--- config.mk ---
export PLATFORM = ihp-sg13g2
export DESIGN_NAME = i2s_capture
export DESIGN_NICKNAME = d
export VERILOG_FILES = /design/src/rtl/i2s_capture_pkg.sv /design/src/rtl/i2s_capture_sync_edge.sv /design/src/rtl/i2s_capture.sv
export SDC_FILE = /design/constraint.sdc
export NUM_CORES = 1
export LEC_CHECK = 0
export ABC_AREA = 1
export BUFFER_PORTS_ARGS = -buffer_cell sg13g2_buf_2
export CAP_MARGIN = 20
export CORE_MARGIN = 24
export CORE_UTILIZATION = 55
export DETAILED_ROUTE_END_ITERATION = 7
export GPL_TIMING_DRIVEN = 0
export PLACE_DENSITY = 0.87
export SYNTH_ARGS = -nofsm -noshare
export SYNTH_HDL_FRONTEND = slang
export SYNTH_HIERARCHICAL = 1
export SYNTH_SLANG_ARGS = --single-unit
--- constraint.sdc ---
create_clock -name clk -period 1.72 [get_ports clk]
set_input_delay 0.344 -clock clk [delete_from_list [all_inputs] [get_ports clk]]
set_output_delay 0.344 -clock clk [all_outputs]
set_load 0.01 [all_outputs]
--- src/rtl/i2s_capture_pkg.sv ---
// Shared audio types for the I2S capture path.
// State encoding and default word geometry.
package i2s_capture_pkg;

  localparam int DEFAULT_DATA_WIDTH  = 16;
  localparam int DEFAULT_SYNC_STAGES = 2;

  typedef enum logic [1:0] {
    SEEK  = 2'd0,
    SHIFT = 2'd1,
    PAD   = 2'd2
  } cap_state_t;

endpackage

--- src/rtl/i2s_capture_sync_edge.sv ---
// Synchronizer chain plus one edge-detect register.
// Level, rise and fall are all aligned to the same clk cycle.
module sync_edge #(
  parameter int STAGES = 2
) (
  input  logic clk,
  input  logic reset_n,
  input  logic raw,
  output logic level,
  output logic rise,
  output logic fall
);

  logic [STAGES-1:0] chain;
  logic              last;

  // shift the async input through the chain, then remember last level
  always_ff @(posedge clk or negedge reset_n) begin
    if (!reset_n) begin
      chain <= '0;
      last  <= 1'b0;
    end else begin
      chain[0] <= raw;
      for (int i = 1; i < STAGES; i++) begin
        chain[i] <= chain[i-1];
      end
      last <= chain[STAGES-1];
    end
  end

  assign level = chain[STAGES-1];
  assign rise  = level & ~last;
  assign fall  = ~level & last;

endmodule

--- src/rtl/i2s_capture.sv ---
// Philips I2S receiver: one channel word per ws phase,
// MSB first, handed out on a valid/ready register.
module i2s_capture
  import i2s_capture_pkg::*;
#(
  parameter int DATA_WIDTH  = DEFAULT_DATA_WIDTH,
  parameter int SYNC_STAGES = DEFAULT_SYNC_STAGES
) (
  input  logic                  clk,
  input  logic                  reset_n,
  input  logic                  sclk,
  input  logic                  ws,
  input  logic                  sd,
  input  logic                  enable,
  output logic [DATA_WIDTH-1:0] m_data,
  output logic                  m_chan,
  output logic                  m_valid,
  input  logic                  m_ready,
  input  logic                  clr_err,
  output logic                  locked,
  output logic                  ovf,
  output logic                  frm_err
);

  localparam int CW = $clog2(DATA_WIDTH + 1);
  localparam logic [CW-1:0] LAST_BIT = CW'(DATA_WIDTH - 1);
  localparam logic [CW-1:0] FULL     = CW'(DATA_WIDTH);

  logic sclk_rise;
  logic ws_lvl;
  logic sd_lvl;
  logic unused_sclk_lvl;
  logic unused_sclk_fall;
  logic unused_ws_rise;
  logic unused_ws_fall;
  logic unused_sd_rise;
  logic unused_sd_fall;

  sync_edge #(.STAGES(SYNC_STAGES)) u_sclk (
    .clk     (clk),
    .reset_n (reset_n),
    .raw     (sclk),
    .level   (unused_sclk_lvl),
    .rise    (sclk_rise),
    .fall    (unused_sclk_fall)
  );

  sync_edge #(.STAGES(SYNC_STAGES)) u_ws (
    .clk     (clk),
    .reset_n (reset_n),
    .raw     (ws),
    .level   (ws_lvl),
    .rise    (unused_ws_rise),
    .fall    (unused_ws_fall)
  );

  sync_edge #(.STAGES(SYNC_STAGES)) u_sd (
    .clk     (clk),
    .reset_n (reset_n),
    .raw     (sd),
    .level   (sd_lvl),
    .rise    (unused_sd_rise),
    .fall    (unused_sd_fall)
  );

  cap_state_t            state_q;
  cap_state_t            state_d;
  logic [CW-1:0]         cnt_q;
  logic [CW-1:0]         cnt_d;
  logic [DATA_WIDTH-2:0] shreg_q;
  logic [DATA_WIDTH-2:0] shreg_d;
  logic                  chan_q;
  logic                  chan_d;
  logic                  ws_prev;
  logic                  ws_seen;
  logic                  ws_edge;
  logic                  done;
  logic                  frm_set;
  logic                  ovf_set;
  logic                  load;
  logic [DATA_WIDTH-1:0] word;

  // the first rise after reset/enable only records ws
  assign ws_edge = ws_seen & (ws_lvl ^ ws_prev);
  assign word    = {shreg_q, sd_lvl};
  assign load    = done & (~m_valid | m_ready);
  assign ovf_set = done & m_valid & ~m_ready;

  // ws level seen at the previous bit-clock rise
  always_ff @(posedge clk or negedge reset_n) begin
    if (!reset_n) begin
      ws_prev <= 1'b0;
      ws_seen <= 1'b0;
    end else if (!enable) begin
      ws_seen <= 1'b0;
    end else if (sclk_rise) begin
      ws_prev <= ws_lvl;
      ws_seen <= 1'b1;
    end
  end

  // framing state, bit counter, partial word and channel
  always_ff @(posedge clk or negedge reset_n) begin
    if (!reset_n) begin
      state_q <= SEEK;
      cnt_q   <= '0;
      shreg_q <= '0;
      chan_q  <= 1'b0;
    end else begin
      state_q <= state_d;
      cnt_q   <= cnt_d;
      shreg_q <= shreg_d;
      chan_q  <= chan_d;
    end
  end

  // next state; the rise that shows a ws change still carries
  // the last bit of the word that is ending
  always_comb begin
    state_d = state_q;
    cnt_d   = cnt_q;
    shreg_d = shreg_q;
    chan_d  = chan_q;
    done    = 1'b0;
    frm_set = 1'b0;
    if (!enable) begin
      state_d = SEEK;
      cnt_d   = '0;
      shreg_d = '0;
    end else if (sclk_rise) begin
      unique case (state_q)
        SEEK: begin
          if (ws_edge) begin
            state_d = SHIFT;
            cnt_d   = '0;
            shreg_d = '0;
            chan_d  = ws_lvl;
          end
        end
        SHIFT: begin
          done = (cnt_q == LAST_BIT);
          if (ws_edge) begin
            frm_set = ~done;
            state_d = SHIFT;
            cnt_d   = '0;
            shreg_d = '0;
            chan_d  = ws_lvl;
          end else if (done) begin
            state_d = PAD;
            cnt_d   = FULL;
          end else begin
            cnt_d   = cnt_q + 1'b1;
            shreg_d = word[DATA_WIDTH-2:0];
          end
        end
        PAD: begin
          if (ws_edge) begin
            state_d = SHIFT;
            cnt_d   = '0;
            shreg_d = '0;
            chan_d  = ws_lvl;
          end
        end
        default: begin
          state_d = SEEK;
          cnt_d   = '0;
          shreg_d = '0;
        end
      endcase
    end
  end

  // output register: load on free slot, drop on accept
  always_ff @(posedge clk or negedge reset_n) begin
    if (!reset_n) begin
      m_data  <= '0;
      m_chan  <= 1'b0;
      m_valid <= 1'b0;
    end else if (!enable) begin
      m_valid <= 1'b0;
    end else if (load) begin
      m_data  <= word;
      m_chan  <= chan_q;
      m_valid <= 1'b1;
    end else if (m_valid && m_ready) begin
      m_valid <= 1'b0;
    end
  end

  // sticky error flags; a new event beats a clear
  always_ff @(posedge clk or negedge reset_n) begin
    if (!reset_n) begin
      ovf     <= 1'b0;
      frm_err <= 1'b0;
    end else begin
      if (ovf_set) begin
        ovf <= 1'b1;
      end else if (clr_err) begin
        ovf <= 1'b0;
      end
      if (frm_set) begin
        frm_err <= 1'b1;
      end else if (clr_err) begin
        frm_err <= 1'b0;
      end
    end
  end

  assign locked = (state_q == SHIFT) || (state_q == PAD);

endmodule
==> flow_metrics.env, run 1 <==
export IMPL_status="complete, no violations"
export IMPL_rsz0062_at_grt="no"
export IMPL_maxCapViolCount=0
export IMPL_max_freq_mhz=731
export IMPL_tap_cells=0
export IMPL_start_util_pct=57.2
export IMPL_design_die_area_mm2=0.0180
export IMPL_die_h_um=134
export IMPL_first_pass_iters=4
export IMPL_hold_buffers=0
export IMPL_criticalPathCategory="reg2reg"
export IMPL_crit_fanout=8
export IMPL_drv_slew=0
export IMPL_arrival_ns=1.48
export IMPL_path_clk_slew_ns=0.05
export IMPL_fin_crit_ns=1.37
export IMPL_cts_sinks=52
export IMPL_cts_resized=0
export IMPL_diodes=0
export IMPL_dp_hpwl_um=5180
export IMPL_crit_path_top_delay_cell="dfrbpq_1"
export IMPL_place_congestion=0.493
export IMPL_design_portCount=29
export IMPL_crit_path_max_incr_delay_ns=0.25
export IMPL_place_port_buffers=28
export IMPL_routed_wl_um=6560
export IMPL_cts_buffers=9
export IMPL_antenna_found_initial=0
export IMPL_instances_no_fill=292
export IMPL_hp_class="reg2reg"
export IMPL_avgSynthCellArea_um2=17.4
export IMPL_synth_warnings=6
export IMPL_dpl_cell_area_mm2=0.00446
export IMPL_postCtsSetupBuffers=0
export IMPL_h_tree_depth=3
export IMPL_wl_per_cell_um=22.5
export IMPL_grt_remaining_overflow=0
export IMPL_mappedNetlistArea_mm2=0.00409
export IMPL_wl_metal2_um=3730
export IMPL_core_mm2=0.00715
export IMPL_wl_metal3_um=2700
export IMPL_irDropWorstVdd_mv=4.01
export IMPL_fanout_violations=0
export IMPL_ctsRootBufferMaster="buf_4"
export IMPL_tns_ns=0
export IMPL_period_share_pct=79.5
export IMPL_drt_iter0_drc=114
export IMPL_area_growth_pct=12.8
export IMPL_syn_inst=235
export IMPL_grt_start_max_net_pins=9
export IMPL_grt_util_all_layers_pct=5.24
export IMPL_holdWs_ns=0.198
export IMPL_cp_required_ns=1.83
export IMPL_num_rows=22
export IMPL_cts_tree="done"
export IMPL_metal4_wirelength_um=128
export IMPL_p_per_area_mw_per_mm2=474
export IMPL_nNetsFinal=298
export IMPL_clk_latency_ns=0.23
export IMPL_crit_path_end_kind="flop"
export IMPL_worst_pin_slew_ns=0.242
export IMPL_first_global_vias=1651
export IMPL_finClkSkew_ns=0.00539
export IMPL_drtAntennaViolNets=0
export IMPL_grt_pass1_wl_um=10500
export IMPL_drive_gt1_share_pct=18.8
export IMPL_design_area_mm2=0.00461
export IMPL_slew_limit_headroom_pct=90.4
export IMPL_drc=0
export IMPL_num_vias=1656
export IMPL_cp_common_cell="nand2_1"
export IMPL_nFillCells=350
export IMPL_dp_cells=279
export IMPL_setup_viol=0
export IMPL_startpoint_type="flop"
export IMPL_via_per_inst=5.67
export IMPL_leakage_nw=183
export IMPL_cp_cell_sequence="nand3_1 > nor3_2 > nand2_1 > nand3_1 > buf_4 > buf_8 > buf_1 > nand2_1 > nand2_1"
export IMPL_hold_viol_final=0
export IMPL_cts_buffer_depth=2
export IMPL_synthesis_nets=243
export IMPL_fp_dieW_um=134
[per-stage QoR]
step	setup slack, ns	util, %	power (mW)
after detailed placement	0.284	62.4	1.76
after global placement	0.484	60.8	1.75
after global routing	0.211	64.5	2.25
after floorplan	0.659	-	1.72
final	0.353	64.5	2.19
after CTS	0.349	64.5	2.19
[sequential cells by signal (all words and copies together) (netlist names), 2 cells and up]
signal / count
state_q: 2
u_sclk/chain: 2
cnt_q: 5
u_ws/chain: 2
u_sd/chain: 2
shreg_q: 15
m_data: 16
[final timing paths]
kind                                           startpoint                         to  slack, ns  cells past startpoint
worst max register to register       cnt_q[0]$_DFFE_PN0P_     shreg_q[6]$_DFFE_PN0P_       0.35                      9
worst max-delay path                 cnt_q[0]$_DFFE_PN0P_     shreg_q[6]$_DFFE_PN0P_       0.35                      9
max in group asynchronous                         reset_n      m_data[7]$_DFFE_PN0P_       0.75                      4
min in group asynchronous                         reset_n     shreg_q[5]$_DFFE_PN0P_       0.42                      2
worst min-delay path            u_sclk/chain[0]$_DFF_PN0_  u_sclk/chain[1]$_DFF_PN0_       0.20                      0
worst min register to register  u_sclk/chain[0]$_DFF_PN0_  u_sclk/chain[1]$_DFF_PN0_       0.20                      0
[cells in the final DEF, fill, tap and decap left out, types with 2 or more instances in the layout]
cell type  instances
nand3_1           23
xor2_1             2
xnor2_1            2
nand2b_1           2
a21oi_1            5
nor2_2             4
inv_2              3
dfrbpq_1          52
buf_2             30
nor2_1             3
buf_1             16
o21ai_1           26
nand2_1           71
inv_1             31
buf_8              4
buf_4             12
[critical path, delay by kind of cell (launching register included)]
kind	cells	cell delay, ns
AND/OR/NAND/NOR	6	0.66
buffers and inverters	3	0.34
flip-flops	1	0.25
[where the power goes]
| group | switching [mW] | internal (mW) |
|---|---|---|
| Combinational | 0.0531 | 0.0294 |
| Clock | 0.248 | 0.200 |
| Sequential | 0.00813 | 1.65 |
[layout make-up]
cell class / instances / area [um^2] / area share (%)
Buffer: 9 / 156 / 3.38
Clock buffer: 9 / 131 / 2.83
Clock inverter: 4 / 21.8 / 0.472
Inverter: 30 / 169 / 3.66
Multi-Input combinational cell: 144 / 1220 / 26.4
Sequential cell: 52 / 2550 / 55.3
Timing Repair Buffer: 44 / 370 / 8.03
[routing by layer]
metal | share of wire [%] | up-vias | track usage [%]
Metal5 | 0 | - | 0
Metal4 | 2.0 | 0 | 0
Metal3 | 41 | 23 | 7.29
Metal2 | 57 | 741 | 14.5
Metal1 | - | 892 | -
(Power assumes the default switching activity.)
==> inputs of run 2 (changes only) <==
- CORE_UTILIZATION: 55 -> 51
- PLACE_DENSITY: 0.87 -> 0.85
- clock period: 1.72 -> 1.1 ns (I/O delays scaled with it)
==> flow_metrics.env, run 2 (synthesis gave the netlist of run 1 again) <==
export IMPL_antenna_found_initial=0
export IMPL_intPower_mw=2.97
export IMPL_fin_crit_ns=1.17
export IMPL_arrival_ns=1.28
export IMPL_setup_viol=31
export IMPL_cts_tree="done"
export IMPL_area_growth_pct=29.7
export IMPL_clkPwrFrac_pct=20.6
export IMPL_p_switching_mw=0.534
export IMPL_layout_commonest_cell="dfrbpq_1"
export IMPL_drtAntennaViolNets=0
export IMPL_comb_power_share_pct=5.6
export IMPL_dp_hpwl_um=5020
export IMPL_cp_num_buf_inv=3
export IMPL_instances_no_fill=329
export IMPL_irDropWorstVdd_mv=6.78
export IMPL_maxCapViolCount=0
export IMPL_p_per_area_mw_per_mm2=661
export IMPL_crit_path_top_delay_cell="dfrbpq_2"
export IMPL_h_tree_depth=3
export IMPL_rsz0062_at_grt="yes"
export IMPL_hp_class="in2reg"
export IMPL_clk_latency_ns=0.23
export IMPL_drive_gt1_share_pct=32.8
export IMPL_design_die_area_mm2=0.0189
export IMPL_period_share_pct=107
export IMPL_cp_required_ns=1.21
export IMPL_grt_remaining_overflow=0
export IMPL_drc=0
export IMPL_drv_slew=0
export IMPL_dp_cells=279
export IMPL_num_rows=23
export IMPL_grt_util_all_layers_pct=5.63
export IMPL_crit_path_max_incr_delay_ns=0.21
export IMPL_ctsRootBufferMaster="buf_4"
export IMPL_num_vias=2112
export IMPL_leakage_nw=201
export IMPL_cts_buffer_depth=2
export IMPL_cts_sinks=52
export IMPL_slew_limit_headroom_pct=90.4
export IMPL_cp_cell_sequence="nand3b_1 > buf_1 > nor2_2 > nand2_2 > inv_4 > buf_1 > nand3_1 > nand2_2"
export IMPL_hold_viol_final=0
export IMPL_worst_pin_slew_ns=0.240
export IMPL_criticalPathCategory="reg2reg"
export IMPL_cp_top_family="simple AND/OR/NAND/NOR gates"
export IMPL_via_per_inst=6.42
export IMPL_grt_pass1_wl_um=12100
export IMPL_design_portCount=29
export IMPL_final_cell_mix="46 x dfrbpq_1, 41 x buf_1, 40 x nand2_1"
export IMPL_crit_fanout=4
export IMPL_power_total_mw=3.50
export IMPL_fp_dieW_um=138
export IMPL_max_freq_mhz=852
export IMPL_tap_cells=0
export IMPL_sw_frac_of_total_pct=15.2
export IMPL_dp_slack_ns=-0.266
export IMPL_drt_iter0_drc=276
export IMPL_first_pass_iters=4
export IMPL_worst_slack_ns=-0.0738
export IMPL_startpoint_type="flop"
export IMPL_finClkSkew_ns=0.00678
export IMPL_cts_buffers=9
export IMPL_core_mm2=0.00776
export IMPL_violations="setup timing"
export IMPL_fanout_violations=0
export IMPL_die_h_um=138
export IMPL_nNetsFinal=335
export IMPL_start_util_pct=52.7
export IMPL_crit_path_end_kind="flop"
export IMPL_place_congestion=0.497
export IMPL_first_global_vias=1849
export IMPL_regMostFlops="m_data"
export IMPL_diodes=0
export IMPL_status="complete, but fails checks"
export IMPL_path_clk_slew_ns=0.05
export IMPL_grt_start_max_net_pins=9
export IMPL_routed_wl_um=9110
export IMPL_largest_reg_flops=16
export IMPL_seqPwrFrac_pct=73.9
export IMPL_place_port_buffers=28
export IMPL_wl_per_cell_um=27.7
export IMPL_reg_top3="m_data x16, shreg_q x15, cnt_q x5"
-- run 2: path summary, 6_finish.rpt --
check	startpoint	to	slack (ns)	cells after the start
worst max-delay path	state_q[0]$_DFFE_PN0P_	shreg_q[1]$_DFFE_PN0P_	-0.07	8
min in group asynchronous	reset_n	shreg_q[5]$_DFFE_PN0P_	0.46	3
worst min-delay path	sd	u_sd/chain[0]$_DFF_PN0_	0.07	1
max in group asynchronous	reset_n	u_sclk/chain[0]$_DFF_PN0_	0.28	4
worst max register to register	state_q[0]$_DFFE_PN0P_	shreg_q[1]$_DFFE_PN0P_	-0.07	8
worst min register to register	u_ws/chain[0]$_DFF_PN0_	u_ws/chain[1]$_DFF_PN0_	0.20	0
-- run 2: repair_timing --
action / CTS / global route
setup buffers: 16 / 22
setup endpoints to repair: 35 / 36
gates resized for setup: 27 / 50
endpoints found under the hold margin: 0 / 0
hold buffers: 0 / 0
pin swaps: 11 / 17
cloned: 0 / 0
-- run 2: area by class of cell --
type | count | area (um^2)
inverters | 30 | 174
clock buffers | 9 | 131
plain buffers | 8 | 203
multi-input cells | 144 | 1340
flip-flops and latches | 52 | 2560
repair buffers | 82 | 875
clock inverters | 4 | 21.8
fillers | 312 | 2460
-- run 2: power groups by stage --
stage | Combinational (mW) | Clock, mW | Sequential (mW)
finish | 0.195 | 0.720 | 2.59
global placement | 0.112 | 0 | 2.62
detailed placement | 0.128 | 0 | 2.62
global route | 0.212 | 0.796 | 2.59
CTS | 0.142 | 0.715 | 2.59
floorplan | 0.0680 | 0 | 2.62
-- run 2: stage by stage --
stage	hold slack [ns]	TNS [ns]	area [um^2]	util, %
final	0.0730	-0.908	5300	68.3
after global placement	0.184	-0.121	4340	55.9
after floorplan	0.184	0	4090	-
after global routing	0.0499	-3.53	5300	68.3
after detailed placement	0.188	-5.59	4460	57.4
after CTS	0.0645	-0.0565	4890	63.0
-- run 2: routing by layer --
layer | routed length [um] | part of all wire [%] | track usage [%] | vias to the layer above
Metal1 | - | - | - | 980
Metal3 | 3360 | 37 | 7.31 | 156
Metal4 | 962 | 11 | 0.289 | 4
Metal2 | 4780 | 52 | 16.0 | 972
Metal5 | 13 | 0.14 | 0 | -
